`src/rtl/mem_arb_pkg.sv`:
```
// Shared types for the SRAM port arbiter: requester ids carried in the read
// tag pipeline and the ownership states of the arbiter FSM.
package mem_arb_pkg;

  typedef enum logic [1:0] {
    REQ_IF = 2'd0,
    REQ_D  = 2'd1,
    REQ_P  = 2'd2
  } req_id_e;

  typedef enum logic [1:0] {
    NORMAL  = 2'd0,
    DRAIN   = 2'd1,
    PROG    = 2'd2,
    RELEASE = 2'd3
  } arb_state_e;

endpackage

```
`src/rtl/mem_arb_rr2.sv`:
```
// Two-requester round-robin grant; the pointer moves only when a grant is issued.
// Latency: grant is combinational from req/en in the same cycle.
// Backpressure: an ungranted requester waits at most one granted cycle of the other.
module mem_arb_rr2 (
  input  logic clk,
  input  logic rst_n,
  input  logic en,
  input  logic clr,
  input  logic req_a,
  input  logic req_b,
  output logic gnt_a,
  output logic gnt_b
);

  // prio_b_q=1 means requester b wins a tie; reset and clr favour a.
  logic prio_b_q;
  logic prio_b_d;

  // Tie-break on the pointer, then advance it past whoever was granted.
  always_comb begin
    gnt_a    = en && req_a && (!req_b || !prio_b_q);
    gnt_b    = en && req_b && (!req_a ||  prio_b_q);
    prio_b_d = prio_b_q;
    if (clr) begin
      prio_b_d = 1'b0;
    end else if (gnt_a) begin
      prio_b_d = 1'b1;
    end else if (gnt_b) begin
      prio_b_d = 1'b0;
    end
  end

  // Pointer register.
  always_ff @(posedge clk or negedge rst_n) begin
    if (!rst_n) begin
      prio_b_q <= 1'b0;
    end else begin
      prio_b_q <= prio_b_d;
    end
  end

endmodule

```
`src/rtl/mem_port_arbiter.sv`:
```
// Shares one single-port SRAM between CPU fetch, CPU data and the JTAG programmer.
// Latency: gnt in cycle N, mem_* driven in N+1, tagged rvalid with mem_rdata in N+2.
// Backpressure: requesters hold req until gnt; programming mode drains and holds the CPU.
module mem_port_arbiter
  import mem_arb_pkg::*;
#(
  parameter int ADDR_WIDTH = 6,
  parameter int DATA_WIDTH = 32
) (
  input  logic                      clk,
  input  logic                      rst_n,
  input  logic                      prog_mode,
  input  logic                      if_req,
  input  logic [ADDR_WIDTH-1:0]     if_addr,
  output logic                      if_gnt,
  output logic                      if_rvalid,
  output logic [DATA_WIDTH-1:0]     if_rdata,
  input  logic                      d_req,
  input  logic                      d_we,
  input  logic [DATA_WIDTH/8-1:0]   d_be,
  input  logic [ADDR_WIDTH-1:0]     d_addr,
  input  logic [DATA_WIDTH-1:0]     d_wdata,
  output logic                      d_gnt,
  output logic                      d_rvalid,
  output logic [DATA_WIDTH-1:0]     d_rdata,
  input  logic                      p_req,
  input  logic                      p_we,
  input  logic [ADDR_WIDTH-1:0]     p_addr,
  input  logic [DATA_WIDTH-1:0]     p_wdata,
  output logic                      p_gnt,
  output logic                      p_rvalid,
  output logic [DATA_WIDTH-1:0]     p_rdata,
  output logic                      mem_en,
  output logic [DATA_WIDTH/8-1:0]   mem_we,
  output logic [ADDR_WIDTH-1:0]     mem_addr,
  output logic [DATA_WIDTH-1:0]     mem_wdata,
  input  logic [DATA_WIDTH-1:0]     mem_rdata,
  output logic                      cpu_hold
);

  localparam int NBYTES = DATA_WIDTH / 8;

  arb_state_e state_q, state_d;

  // Memory stage: the request accepted last cycle, presented to the SRAM.
  logic                  mem_en_q, mem_en_d;
  logic [NBYTES-1:0]     mem_we_q, mem_we_d;
  logic [ADDR_WIDTH-1:0] mem_addr_q, mem_addr_d;
  logic [DATA_WIDTH-1:0] mem_wdata_q, mem_wdata_d;

  // Read tag pipeline: s1 rides with the memory stage, s2 with the returned data.
  logic    s1_rd_q, s1_rd_d;
  req_id_e s1_id_q, s1_id_d;
  logic    s2_vld_q, s2_vld_d;
  req_id_e s2_id_q, s2_id_d;

  logic cpu_en;
  logic p_en;
  logic rr_clr;
  logic pipe_empty;

  assign pipe_empty = !mem_en_q && !s1_rd_q && !s2_vld_q;

  // Ownership FSM: who may be granted this cycle and when ownership moves.
  always_comb begin
    state_d = state_q;
    cpu_en  = 1'b0;
    p_en    = 1'b0;
    rr_clr  = 1'b0;
    case (state_q)
      NORMAL: begin
        if (prog_mode) state_d = DRAIN;
        else           cpu_en  = 1'b1;
      end
      DRAIN: begin
        if (pipe_empty) state_d = prog_mode ? PROG : RELEASE;
      end
      PROG: begin
        if (!prog_mode) state_d = RELEASE;
        else            p_en    = 1'b1;
      end
      RELEASE: begin
        if (pipe_empty) begin
          state_d = NORMAL;
          rr_clr  = 1'b1;
        end
      end
      default: state_d = NORMAL;
    endcase
    cpu_hold = (state_q != NORMAL) || prog_mode;
  end

  // Grants are suppressed while reset is asserted so no handshake completes into a
  // pipeline that is being cleared.
  mem_arb_rr2 u_rr (
    .clk   (clk),
    .rst_n (rst_n),
    .en    (cpu_en && rst_n),
    .clr   (rr_clr),
    .req_a (if_req),
    .req_b (d_req),
    .gnt_a (if_gnt),
    .gnt_b (d_gnt)
  );

  assign p_gnt = p_en && p_req && rst_n;

  // Build the next memory-stage access and read tag from whichever port was granted.
  // A data write with no byte enables is accepted but never touches the SRAM.
  always_comb begin
    mem_en_d    = 1'b0;
    mem_we_d    = '0;
    mem_addr_d  = mem_addr_q;
    mem_wdata_d = mem_wdata_q;
    s1_rd_d     = 1'b0;
    s1_id_d     = REQ_IF;
    if (if_gnt) begin
      mem_en_d   = 1'b1;
      mem_addr_d = if_addr;
      s1_rd_d    = 1'b1;
      s1_id_d    = REQ_IF;
    end else if (d_gnt) begin
      mem_addr_d = d_addr;
      if (d_we) begin
        mem_en_d    = |d_be;
        mem_we_d    = d_be;
        mem_wdata_d = d_wdata;
      end else begin
        mem_en_d = 1'b1;
        s1_rd_d  = 1'b1;
        s1_id_d  = REQ_D;
      end
    end else if (p_gnt) begin
      mem_en_d   = 1'b1;
      mem_addr_d = p_addr;
      if (p_we) begin
        mem_we_d    = '1;
        mem_wdata_d = p_wdata;
      end else begin
        s1_rd_d = 1'b1;
        s1_id_d = REQ_P;
      end
    end
    s2_vld_d = s1_rd_q;
    s2_id_d  = s1_id_q;
  end

  // State, memory stage and tag pipeline registers; reset discards in-flight reads.
  always_ff @(posedge clk or negedge rst_n) begin
    if (!rst_n) begin
      state_q     <= NORMAL;
      mem_en_q    <= 1'b0;
      mem_we_q    <= '0;
      mem_addr_q  <= '0;
      mem_wdata_q <= '0;
      s1_rd_q     <= 1'b0;
      s1_id_q     <= REQ_IF;
      s2_vld_q    <= 1'b0;
      s2_id_q     <= REQ_IF;
    end else begin
      state_q     <= state_d;
      mem_en_q    <= mem_en_d;
      mem_we_q    <= mem_we_d;
      mem_addr_q  <= mem_addr_d;
      mem_wdata_q <= mem_wdata_d;
      s1_rd_q     <= s1_rd_d;
      s1_id_q     <= s1_id_d;
      s2_vld_q    <= s2_vld_d;
      s2_id_q     <= s2_id_d;
    end
  end

  assign mem_en    = mem_en_q;
  assign mem_we    = mem_we_q;
  assign mem_addr  = mem_addr_q;
  assign mem_wdata = mem_wdata_q;

  // The SRAM output register is shared by all ports; rvalid says whose it is.
  assign if_rvalid = s2_vld_q && (s2_id_q == REQ_IF);
  assign d_rvalid  = s2_vld_q && (s2_id_q == REQ_D);
  assign p_rvalid  = s2_vld_q && (s2_id_q == REQ_P);
  assign if_rdata  = mem_rdata;
  assign d_rdata   = mem_rdata;
  assign p_rdata   = mem_rdata;

endmodule

```
`config.mk`:
```
export PLATFORM = ihp-sg13g2
export DESIGN_NAME = mem_port_arbiter
export DESIGN_NICKNAME = d
export VERILOG_FILES = /design/src/rtl/mem_arb_pkg.sv /design/src/rtl/mem_arb_rr2.sv /design/src/rtl/mem_port_arbiter.sv
export SDC_FILE = /design/constraint.sdc
export NUM_CORES = 1
export LEC_CHECK = 0
export BUFFER_PORTS_ARGS = -buffer_cell sg13g2_buf_4
export CORE_UTILIZATION = 41
export DETAILED_ROUTE_END_ITERATION = 6
export PLACE_DENSITY = 0.79
export SETUP_SLACK_MARGIN = 0.5
export SYNTH_ARGS = -nofsm -noshare
export SYNTH_HDL_FRONTEND = slang
export SYNTH_SLANG_ARGS = --single-unit
```
`constraint.sdc`:
```
create_clock -name clk -period 1.6 [get_ports clk]
set_clock_uncertainty 0.2 [all_clocks]
set_input_delay 0.08 -clock clk [delete_from_list [all_inputs] [get_ports clk]]
set_output_delay 0.08 -clock clk [all_outputs]
set_load 0.03 [all_outputs]
```
[Word level (Yosys, flattened, before mapping)]
Cells that the tools add are included.
Word-level totals
  bits in registers: 52
  input bits: 126
Operators by class
  eq/ne operators: 10
  multiplexer cells: 41
  bitwise gates (word level): 1
  reductions and logical operators: 31
Operator list (count)
  $mux W32: 4
  $mux W1: 20
  $mux W4: 5
  $mux W6: 3
  $mux W2: 8
  $logic_and A1 B1 Y1: 12
  $ne A2 B2 Y1 const B: 5
  $pmux W2 S4: 1
  $reduce_and A4 Y1: 2
  $eq A2 B2 Y1 const B: 3
  $logic_not A1 Y1: 6
  $reduce_bool A2 Y1: 3
  $reduce_bool A3 Y1: 2
  $eq A2 B1 Y1 const B: 2
  $logic_not A2 Y1: 2
  $reduce_or A4 Y1: 1
  $logic_or A1 B1 Y1: 3
  $not A1 Y1: 1

[Logic depth before layout (Yosys ltp)]
Gate-level depths: netlist of the first run.
  word-level depth: 8
  mapped depth: 7
  mapped depth without buffers: 5

[Hierarchy]
Synthesis of the first run repeated with hierarchy kept, for this count alone.
Unflattened totals
  cell total of the unflattened synthesis: 491
  area total of the unflattened synthesis: 7094.3 µm²
Modules (own cells, without submodules)
  mem_port_arbiter: instances 1, cells each 482, area each 6963.7 µm², sequential area each 2498.4 µm²
  mem_arb_rr2: instances 1, cells each 9, area each 130.6 µm², sequential area each 49.0 µm²

[Least setup slack after synthesis of the first run]
Ideal clock, no wire load.
  path kind: flip-flop to flip-flop
  from: register state_q[1]
  to: register mem_wdata_q[16], in the netlist mem_wdata[16]
  setup time: 0.122 ns
  arrival: 1.122 ns
  required time: 1.278 ns
  slack: 0.156 ns
  stages on the path, launching flop included: 7
  path buffers: 1
  clock period less this slack: 1.444 ns
  path through: dfrbpq_1 > nor2_2 > nand4_1 > inv_2 > buf_2 > mux2_1 > mux2_1
Between the ends
  longest elaborated chain between the ends: 7
  elaborated cells between the ends (all ways): 17
RTL lines
  from (decl): RTL line mem_port_arbiter.sv:43  | arb_state_e state_q, state_d;
  from (signal assigned): RTL line mem_port_arbiter.sv:161  | state_q <= state_d;
  $logic_not A2 Y1 *: RTL line mem_port_arbiter.sv:70  | case (state_q)
  $mux W1 *: RTL line mem_port_arbiter.sv:70
  $logic_and A1 B1 Y1 *: RTL line mem_port_arbiter.sv:98  | .en (cpu_en && rst_n),
  $logic_and A1 B1 Y1 * (2 in a row): RTL line mem_arb_rr2.sv:22  | gnt_b = en && req_b && (!req_a || prio_b_q);
  net d_gnt: RTL line mem_port_arbiter.sv:23  | output logic d_gnt,
  $ne A2 B2 Y1 (no source line) or $reduce_bool A2 Y1 (tied branches)
  $reduce_and A4 Y1 (no source line)
  to (signal assigned): RTL line mem_port_arbiter.sv:165  | mem_wdata_q <= mem_wdata_d;
  to (decl): RTL line mem_port_arbiter.sv:49  | logic [DATA_WIDTH-1:0] mem_wdata_q, mem_wdata_d;
Mark *: on every way through the listed nets, which the timed path passes. The rest lies on a longest branch.
A chain may end at the register's enable or synchronous reset.

[Worst setup path after layout of the first run]
  from: register state_q[1]
  to: register mem_we_q[2], in the netlist mem_we[2]
Between the ends
  longest elaborated chain between the ends: 7
  elaborated cells between the ends (all ways): 14
RTL lines
  $eq A2 B2 Y1 or $logic_not A2 Y1 (tied branches): RTL line mem_port_arbiter.sv:70
  $mux W1: RTL line mem_port_arbiter.sv:70
  $logic_and A1 B1 Y1, on equally long branches: RTL line mem_port_arbiter.sv:106, mem_port_arbiter.sv:98
  $logic_and A1 B1 Y1, on equally long branches: RTL line mem_port_arbiter.sv:106, mem_arb_rr2.sv:22
  $mux W4 or $logic_and A1 B1 Y1 (tied branches): RTL line mem_port_arbiter.sv:133, mem_arb_rr2.sv:22
  $mux W4: RTL line mem_port_arbiter.sv:122  | end else if (d_gnt) begin
  $mux W4 *: RTL line mem_port_arbiter.sv:117  | if (if_gnt) begin
  net mem_we_d[2]: RTL line mem_port_arbiter.sv:47  | logic [NBYTES-1:0] mem_we_q, mem_we_d;
  to (signal assigned): RTL line mem_port_arbiter.sv:163  | mem_we_q <= mem_we_d;
  to (decl): RTL line mem_port_arbiter.sv:47
Marks and branches as above.

==> results.toml, run 1 <==
[clocking]
cts_inserted_buffers = 9
h-tree-depth = 3
root_buffer = "buf_4"
clock_path_buffers = 2
cts.sinks = 52
clk_latency_ns = 0.24
clkSlewWorstSetupHoldPaths_ns = 0.05
cts_tree = "built"

[pwr]
swShare_pct = 29.0
p_per_area_nw_per_um2 = 563
ir_drop_mv = 6.44
seq_power_share_pct = 49.5
power_frac_clock_pct = 9.5
p_switching_w = 0.00156
combPwrFrac_pct = 41.1
leakagePower_nw = 314
p_int_w = 0.00382

[timing]
setup_ws_ns = 0.205
slew_violations = 0
holdWs_ns = -0.204
grt_setup_unrepaired = "yes"
tns_ns = 0
fmaxAchievable_ghz = 0.717
period_needed_ns = 1.40
hold_viol = 9
timing.slew.headroom_pct = 83.6
finalSetupViolCount = 0
period_share_pct = 87.2
drv_fanout = 0
tightest_slew_ns = 0.410

[global_route]
grt_pass1_wl_mm = 23.5
antenna_found_initial = 0
grt_pass1_vias = 2946
grt_overflow = 0
grt_max_degree = 9
grtUsageTotal_pct = 9.84

[floorplan]
die_y_um = 149
core_um2 = 12400
row_count = 29
pin_count = 272
die_w_um = 149
start_util_pct = 42.8
dieArea_um2 = 22200
n_tap_cell = 0

[yosys]
netlist.area_leader.share_pct = 47.9
yosys.area.top_type = "dfrbpq_1"
synth_fp_nets = 428
syn_inst = 302
synth_seq_area_share_pct = 47.9
synthesis.area_um2 = 5310
synth_area_per_cell_um2 = 17.6
yosys_warnings = 1
synth-seq-cells = 52
synth.distinct_cells = 28
ys_top_cells_by_area = "dfrbpq_1 48%, mux2_1 22%, buf_1 14%"

[place]
place_inst = 364
numPortBuffers = 143
dp_hpwl_mm = 10.3
dp_slack_ns = 0.0614
gp_congestion = 0.561

[setup_path]
path_cells = "nor2_2, nand4_1, buf_1, buf_1, buf_1, buf_1, buf_2, buf_8, nor2_2, a21o_1"
rr_startpoint = "state_q[1]"
rrSetupSlack_ns = 0.20
cp_data_arrival_time_ns = 1.32
slowest_stage = "dfrbpq_2"
crit_buf_inv = 6
cp.depth = 10
reg2reg_depth = 10
crit_fanout = 4
cp-end-kind = "register"
slowest_delay_ns = 0.20
worst_setup_path_startpoint = "state_q[1]"
path_delay_family = "buffers and inverters"
r2r-end = "mem_we[2]"
cpMostUsedCell = "buf_1"
cp-endpoint = "mem_we[2]"
critical_path_required_ns = 1.52
crit_path_start_kind = "register"
crit_type = "reg2reg"

[cells_and_area]
fin_nets = 653
syn2layout_area_growth_pct = 80.1
nFillCells = 413
regArea_um2 = 2550
antenna_cells = 0
multiInputGateArea_um2 = 1950
instances_no_fill = 529
drive_gt1_share_pct = 37.6

[run]
maxCapViolations = 0

[detailed_routing]
drt-total-wl_mm = 17.3
first_iter_violations = 177
drt-pass1-iter-count = 4
num_vias = 2853
ant_nets = 0
routedWlPerCell_um = 32.7
via_per_inst = 5.39
drc = 0

[status]
violations = "hold timing"
status = "finished with violations"

[worst_hold_path]
hold_path_class = "in2reg"
-- Yosys cell counts --
library cell   n
buf_2          3
nor2_2         1
and2_1         1
xor2_1         1
inv_2          1
nor4_1         2
or3_1          1
dfrbpq_1      52
nor3_1         2
nor2b_1        1
and3_1         2
mux2_1        64
nand4_1        2
nand3_1        8
nor2b_2        1
buf_1         99
a21oi_2        1
buf_4          4
a21oi_1       14
a21o_1         6
inv_1          7
nand2b_2       1
and4_1         1
nand2_1        3
o21ai_1        6
or2_1          2
nand3b_1      13
nor2_1         3
-- cell type report --
cell class	instances	share of cell area, %
repair buffers	320	50.7
clock inverters	4	0.227
flip-flops and latches	52	26.7
inverters	8	0.607
multi-input cells	136	20.4
clock buffers	9	1.36
-- sequential cells by signal, indices dropped and copies added (netlist names) --
name / count
mem_en: 1
state_q: 2
s1_rd_q: 1
s1_id_q: 2
mem_we: 4
u_rr.prio_b_q: 1
s2_vld_q: 1
mem_wdata: 32
s2_id_q: 2
mem_addr: 6
-- layer usage --
metal / global-route usage (%) / share of wire [%] / vias to the layer above / wire length (um)
Metal1: - / - / 1436 / -
Metal2: 26.0 / 56 / 1332 / 9680
Metal3: 14.5 / 41 / 85 / 7090
Metal4: 0.250 / 3.0 / 0 / 518
Metal5: 0 / 0 / - / 0
-- metrics by stage --
step	cell area [um^2]	hold slack, ns	power, W	utilization [%]
detailed placement	6780	-0.0398	0.00440	54.6
floorplan	5370	-0.0572	0.00368	-
global route	9570	-0.222	0.00561	77.1
global placement	6780	-0.0398	0.00436	54.6
finish	9570	-0.204	0.00539	77.1
CTS	9170	-0.208	0.00530	73.9
-- cell families after synthesis --
logic type | Yosys count | synth area share [%]
and+or+nand+nor | 44 | 8.84
xor gates and xnor gates | 1 | 0.273
AOI/OAI and AO/OA | 27 | 5.12
buffers and inverters | 114 | 16.0
DFF | 52 | 47.9
muxes | 64 | 21.9
-- worst min-delay path by stage --
stage / startpoint / to / slack (ns) / depth (start not counted)
2_1_floorplan: p_we / s1_id_q[1] / -0.06 / 1
3_3_place_gp: mem_rdata[19] / d_rdata[19] / -0.04 / 0
3_5_place_dp: mem_rdata[19] / d_rdata[19] / -0.04 / 0
4_1_cts: d_we / s1_id_q[0] / -0.21 / 2
5_1_grt: d_we / s1_id_q[0] / -0.22 / 2
6_report: d_we / s1_id_q[0] / -0.20 / 2
-- power groups by stage --
stage | Combinational, W | Clock (W) | Sequential (W)
after global placement | 0.00170 | 0 | 0.00266
after global routing | 0.00233 | 0.000572 | 0.00270
final | 0.00221 | 0.000509 | 0.00266
after detailed placement | 0.00172 | 0 | 0.00268
after floorplan | 0.000629 | 0 | 0.00305
after CTS | 0.00213 | 0.000513 | 0.00265
-- placed cells by master (no fill, tap or decap), types with 2 or more instances in the layout --
master / count
buf_8: 16
nor2_2: 3
mux2_1: 64
buf_2: 9
nand2_2: 2
or2_1: 2
buf_4: 150
dfrbpq_1: 48
buf_1: 31
o21ai_1: 6
nand3b_1: 13
inv_4: 2
inv_2: 2
a21oi_1: 14
dlygate4sd3_1: 119
nand3_1: 8
a21o_1: 6
inv_1: 8
nand4_1: 2
dfrbpq_2: 4
buf_16: 4
-- timing repair --
item | CTS | global route
hold buffers | 101 | 18
endpoints found under the hold margin | 151 | 23
setup buffers | 27 | 6
gates resized for setup | 56 | 12
pin swaps | 12 | 4
endpoints found under the setup margin | 59 | 55
Note: power is estimated with default switching activity, not from simulation.
==> run 2: changes to the inputs <==
Settings changed: GPL_TIMING_DRIVEN from default to 0.
==> run 2 against run 1 <==
Net effect: clock power up 12%; the run still ends with hold timing unresolved; critical path depth up 1; critical path type unchanged; combinational power up 12%; register-to-register slack worse by 0.20 ns; core utilization up 15 points; total power up 6.5%.
==> results.toml, run 2 (synthesized netlist as in run 1, its figures left out) <==
[global_route]
grtUsageTotal_pct = 13.4
grt_pass1_wl_mm = 32.1
antenna_found_initial = 0
grt_overflow = 0
grt_pass1_vias = 3794
grt_max_degree = 9

[clocking]
h-tree-depth = 3
root_buffer = "buf_4"
clock_path_buffers = 2
cts_tree = "built"
clkSlewWorstSetupHoldPaths_ns = 0.06
cts_inserted_buffers = 9
cts.sinks = 52
clk_latency_ns = 0.23

[timing]
timing.slew.headroom_pct = 89.8
tns_ns = 0
fmaxAchievable_ghz = 0.628
period_share_pct = 99.6
period_needed_ns = 1.59
grt_setup_unrepaired = "yes"
slew_violations = 0
holdWs_ns = -0.201
drv_fanout = 0
hold_viol = 3
finalSetupViolCount = 0
tightest_slew_ns = 0.256

[floorplan]
die_y_um = 149
core_um2 = 12400
start_util_pct = 42.8
dieArea_um2 = 22200
die_w_um = 149
pin_count = 272
row_count = 29
n_tap_cell = 0

[detailed_routing]
drt-total-wl_mm = 25.0
routedWlPerCell_um = 35.8
num_vias = 3870
drt-pass1-iter-count = 4
ant_nets = 0
first_iter_violations = 284
via_per_inst = 5.54
drc = 0

[cells_and_area]
multiInputGateArea_um2 = 1980
nFillCells = 280
utilization_pct = 91.8
largest_reg_flops = 32
syn2layout_area_growth_pct = 115
final_common_cell = "buf_4"
fin_area_um2 = 11400
fin_nets = 820
regArea_um2 = 2550
final_cell_mix = "247 x buf_4, 134 x buf_1, 86 x dlygate4sd3_1"
drive_gt1_share_pct = 43.2
antenna_cells = 0

[worst_hold_path]
hold_path_class = "in2reg"

[pwr]
p_per_area_nw_per_um2 = 503
leakagePower_nw = 234
ir_drop_mv = 8.69
p_total_w = 0.00574

[setup_path]
crit_path_start_kind = "register"
crit_type = "reg2reg"
critical_path_required_ns = 1.51
crit_fanout = 4
cp-end-kind = "register"
cp_data_arrival_time_ns = 1.50

[status]
status = "finished with violations"
violations = "hold timing"

[place]
placed_area_um2 = 8930
dp_hpwl_mm = 15.2
gp_congestion = 0.644
numPortBuffers = 237

[run]
maxCapViolations = 0
## run 2: cell types whose count changed in the layout (fill, tap and decap cells not counted), sizes merged
cell,change
buf,+203
dlygate4sd3,-33
## run 2: stage by stage
step | cells | worst slack, ns
6_report | 699 | 0.00682
5_1_grt | 699 | -0.0516
4_1_cts | 682 | 0.147
3_5_place_dp | 556 | -0.663
3_3_place_gp | 539 | -0.336
2_1_floorplan | 302 | 0.253
## run 2: repair_timing
| action | CTS | global route |
|---|---|---|
| setup endpoints to repair | 52 | 53 |
| gates resized for setup | 49 | 25 |
| hold buffers | 84 | 2 |
| setup buffers | 26 | 15 |
| pin swaps | 8 | 13 |
| hold endpoints to repair | 49 | 8 |
## run 2: path summary, 6_finish.rpt
kind,from,endpoint,slack [ns],cells past startpoint
max,state_q[1],mem_we[3],0.007,11
min,d_we,s1_id_q[0],-0.20,2
max reg2reg,state_q[1],mem_we[3],0.007,11
min reg2reg,s1_rd_q,s2_vld_q,0.02,0
max in group asynchronous,rst_n,mem_wdata[14],0.66,4
min in group asynchronous,rst_n,mem_we[2],0.02,3
## run 2: cell type report
cell class | count | area share, %
plain buffers | 106 | 8.02
inverters | 8 | 0.525
clock inverters | 4 | 0.191
flip-flops and latches | 52 | 22.4
multi-input cells | 136 | 17.4
repair buffers | 381 | 50.1
clock buffers | 12 | 1.34
## run 2: routing by layer
layer   vias to the layer above  global-route usage [%]  routed length [um]
Metal1                     1772                       -                   -
Metal2                     1915                    35.5               13700
Metal3                      183                    19.8               10100
Metal4                        0                   0.229                1190
Metal5                        -                       0                   0
## run 2: power by group
| group | internal (W) | total, W | switching (W) |
|---|---|---|---|
| Clock | 0.000237 | 0.000569 | 0.000332 |
| Combinational | 0.00127 | 0.00248 | 0.00121 |
| Sequential | 0.00246 | 0.00269 | 0.000227 |
| Total | 0.00397 | 0.00574 | 0.00177 |
## run 2: worst max-delay path, stage by stage, from the launching register on
cell      delay (ns)
dfrbpq_2        0.20
nor2_2          0.07
nand4_1         0.18
buf_1           0.12
buf_1           0.07
buf_1           0.07
buf_1           0.07
buf_1           0.06
buf_1           0.06
buf_2           0.09
nor2_2          0.12
a21o_1          0.16
==> run 3: changes to the inputs <==
Settings changed: CORE_UTILIZATION 41 to 42, CTS_BUF_LIST from default to sg13g2_buf_8, PLACE_DENSITY 0.79 to 0.8.
==> run 3 against run 2 <==
Net effect: clock power rose by 40%; die area is 1.8% lower; non-clock buffer count is 67 lower; the run ends with hold timing, setup timing unresolved; cell area fell by 8.2%; fmax fell by 1.9%; flip-flop and latch count is the same; first-iteration DRC count decreased by 25%; core utilization down 6.5 points; largest power group unchanged; final cell count is 9.6% lower; setup slack worse by 0.031 ns; routed wire length fell by 16%.
==> results.toml, run 3 (synthesized netlist as in run 1, its figures left out) <==
[clocking]
cts_tree = "built"
cts_inserted_buffers = 9
h-tree-depth = 3
root_buffer = "buf_8"
clk_latency_ns = 0.18
clock_path_buffers = 2
clkSlewWorstSetupHoldPaths_ns = 0.04
cts.sinks = 52

[setup_path]
cpMostUsedCell = "buf_1"
critical_path_required_ns = 1.46
slowest_stage = "nand4_1"
cp_data_arrival_time_ns = 1.48
crit_buf_inv = 10
crit_path_start_kind = "input port"
crit_fanout = 4
crit_type = "in2reg"
path_cells = "buf_4, buf_2, buf_8, nor2b_2, nand4_1, buf_1, buf_1, buf_1, buf_1, buf_1, buf_1, buf_2, nor2_2, a21o_1"
path_delay_family = "buffers and inverters"
cp-end-kind = "register"
slowest_delay_ns = 0.19

[floorplan]
die_y_um = 147
n_tap_cell = 0
row_count = 29
start_util_pct = 43.3
pin_count = 272
dieArea_um2 = 21800
die_w_um = 147
core_um2 = 12300

[place]
gp_congestion = 0.656
dp_slack_ns = -0.523
numPortBuffers = 237
dp_hpwl_mm = 15.2

[timing]
tightest_slew_ns = 0.289
period_needed_ns = 1.62
finalSetupViolCount = 4
timing.slew.headroom_pct = 88.5
holdWs_ns = -0.0709
fmaxAchievable_ghz = 0.616
drv_fanout = 0
hold_viol = 1
grt_setup_unrepaired = "yes"
slew_violations = 0
setup_ws_ns = -0.0244
period_share_pct = 102

[status]
status = "finished with violations"
violations = "hold timing, setup timing"

[pwr]
seq_power_share_pct = 46.3
p_switching_w = 0.00174
swShare_pct = 30.0
p_int_w = 0.00406
ir_drop_mv = 7.84
combPwrFrac_pct = 39.9
power_frac_clock_pct = 13.7
p_per_area_nw_per_um2 = 555
leakagePower_nw = 255

[cells_and_area]
syn2layout_area_growth_pct = 96.9
final_common_cell = "buf_4"
drive_gt1_share_pct = 47.6
final_cell_mix = "238 x buf_4, 129 x buf_1, 64 x mux2_1"
largest_reg_flops = 32
nFillCells = 379
fin_nets = 753
antenna_cells = 0
utilization_pct = 85.3

[detailed_routing]
num_vias = 3307
drc = 0
routedWlPerCell_um = 33.4
ant_nets = 0
via_per_inst = 5.23
first_iter_violations = 212
drt-total-wl_mm = 21.1
drt-pass1-iter-count = 4

[global_route]
grt_overflow = 0
antenna_found_initial = 0
grt_pass1_wl_mm = 27.9
grt_max_degree = 9
grtUsageTotal_pct = 11.9
grt_pass1_vias = 3512

[worst_hold_path]
hold_path_class = "in2reg"

[run]
maxCapViolations = 0
-- run 3: cell types whose count changed in the layout (fill, tap and decap cells not counted), moves of 2 or more --
cell / delta
dlygate4sd3_1: -64
buf_4: -9
buf_1: -5
buf_8: +5
inv_1: +4
buf_16: +3
a21oi_1: -2
a21oi_2: +2
dfrbpq_1: +2
dfrbpq_2: -2
-- run 3: power groups by stage --
stage / Clock [W] / Sequential (W) / Combinational, W
after floorplan: 0 / 0.00305 / 0.000629
after global placement: 0 / 0.00265 / 0.00204
after detailed placement: 0 / 0.00267 / 0.00208
after CTS: 0.000759 / 0.00265 / 0.00225
after global routing: 0.000834 / 0.00272 / 0.00243
final: 0.000796 / 0.00269 / 0.00232
-- run 3: path summary, 6_finish.rpt --
kind	slack (ns)	from	cells after the start	end
worst max-delay path	-0.02	rst_n	14	mem_we[0]
min in group asynchronous	0.18	rst_n	3	state_q[0]
worst max register to register	-0.02	state_q[1]	11	mem_we[0]
worst min-delay path	-0.07	d_we	3	s1_id_q[0]
worst min register to register	0.02	s1_rd_q	0	s2_vld_q
max in group asynchronous	0.82	rst_n	3	mem_wdata[16]
-- run 3: timing repair --
action,CTS,global route
setup buffers,32,5
resized for setup,64,12
hold endpoints to repair,21,3
pin swaps,13,7
hold buffers,21,1
setup endpoints to repair,52,52
-- run 3: metal layers --
layer | wire length [um] | track usage [%]
Metal2 | 11000 | 28.7
Metal3 | 9560 | 19.7
Metal4 | 494 | 0.0848
Metal5 | 35 | 0
-- run 3: worst reg2reg max path, stage delays in order (launching register included) --
cell and delay, ns:
dfrbpq_2 0.21, nor2_2 0.08, nand4_1 0.19, buf_1 0.12
buf_1 0.07, buf_1 0.06, buf_1 0.06, buf_1 0.08
buf_1 0.08, buf_2 0.09, nor2_2 0.10, a21o_1 0.16
-- run 3: through the flow --
step	power, W	setup TNS [ns]	std cells	cell area [um^2]
after floorplan	0.00368	0	302	5370
after CTS	0.00566	0	626	10300
after global placement	0.00469	-8.39	539	8810
after global routing	0.00599	-0.473	632	10500
final	0.00581	-0.0514	632	10500
after detailed placement	0.00474	-14.81	557	8940
-- run 3: cell type report --
cell class	instances	area, um^2	area share [%]
Sequential cell	52	2550	24.4
Buffer	106	963	9.21
Timing Repair Buffer	314	4650	44.4
Clock inverter	7	38.1	0.364
Clock buffer	9	212	2.03
Multi-Input combinational cell	136	1990	19.0
Inverter	8	58.1	0.555
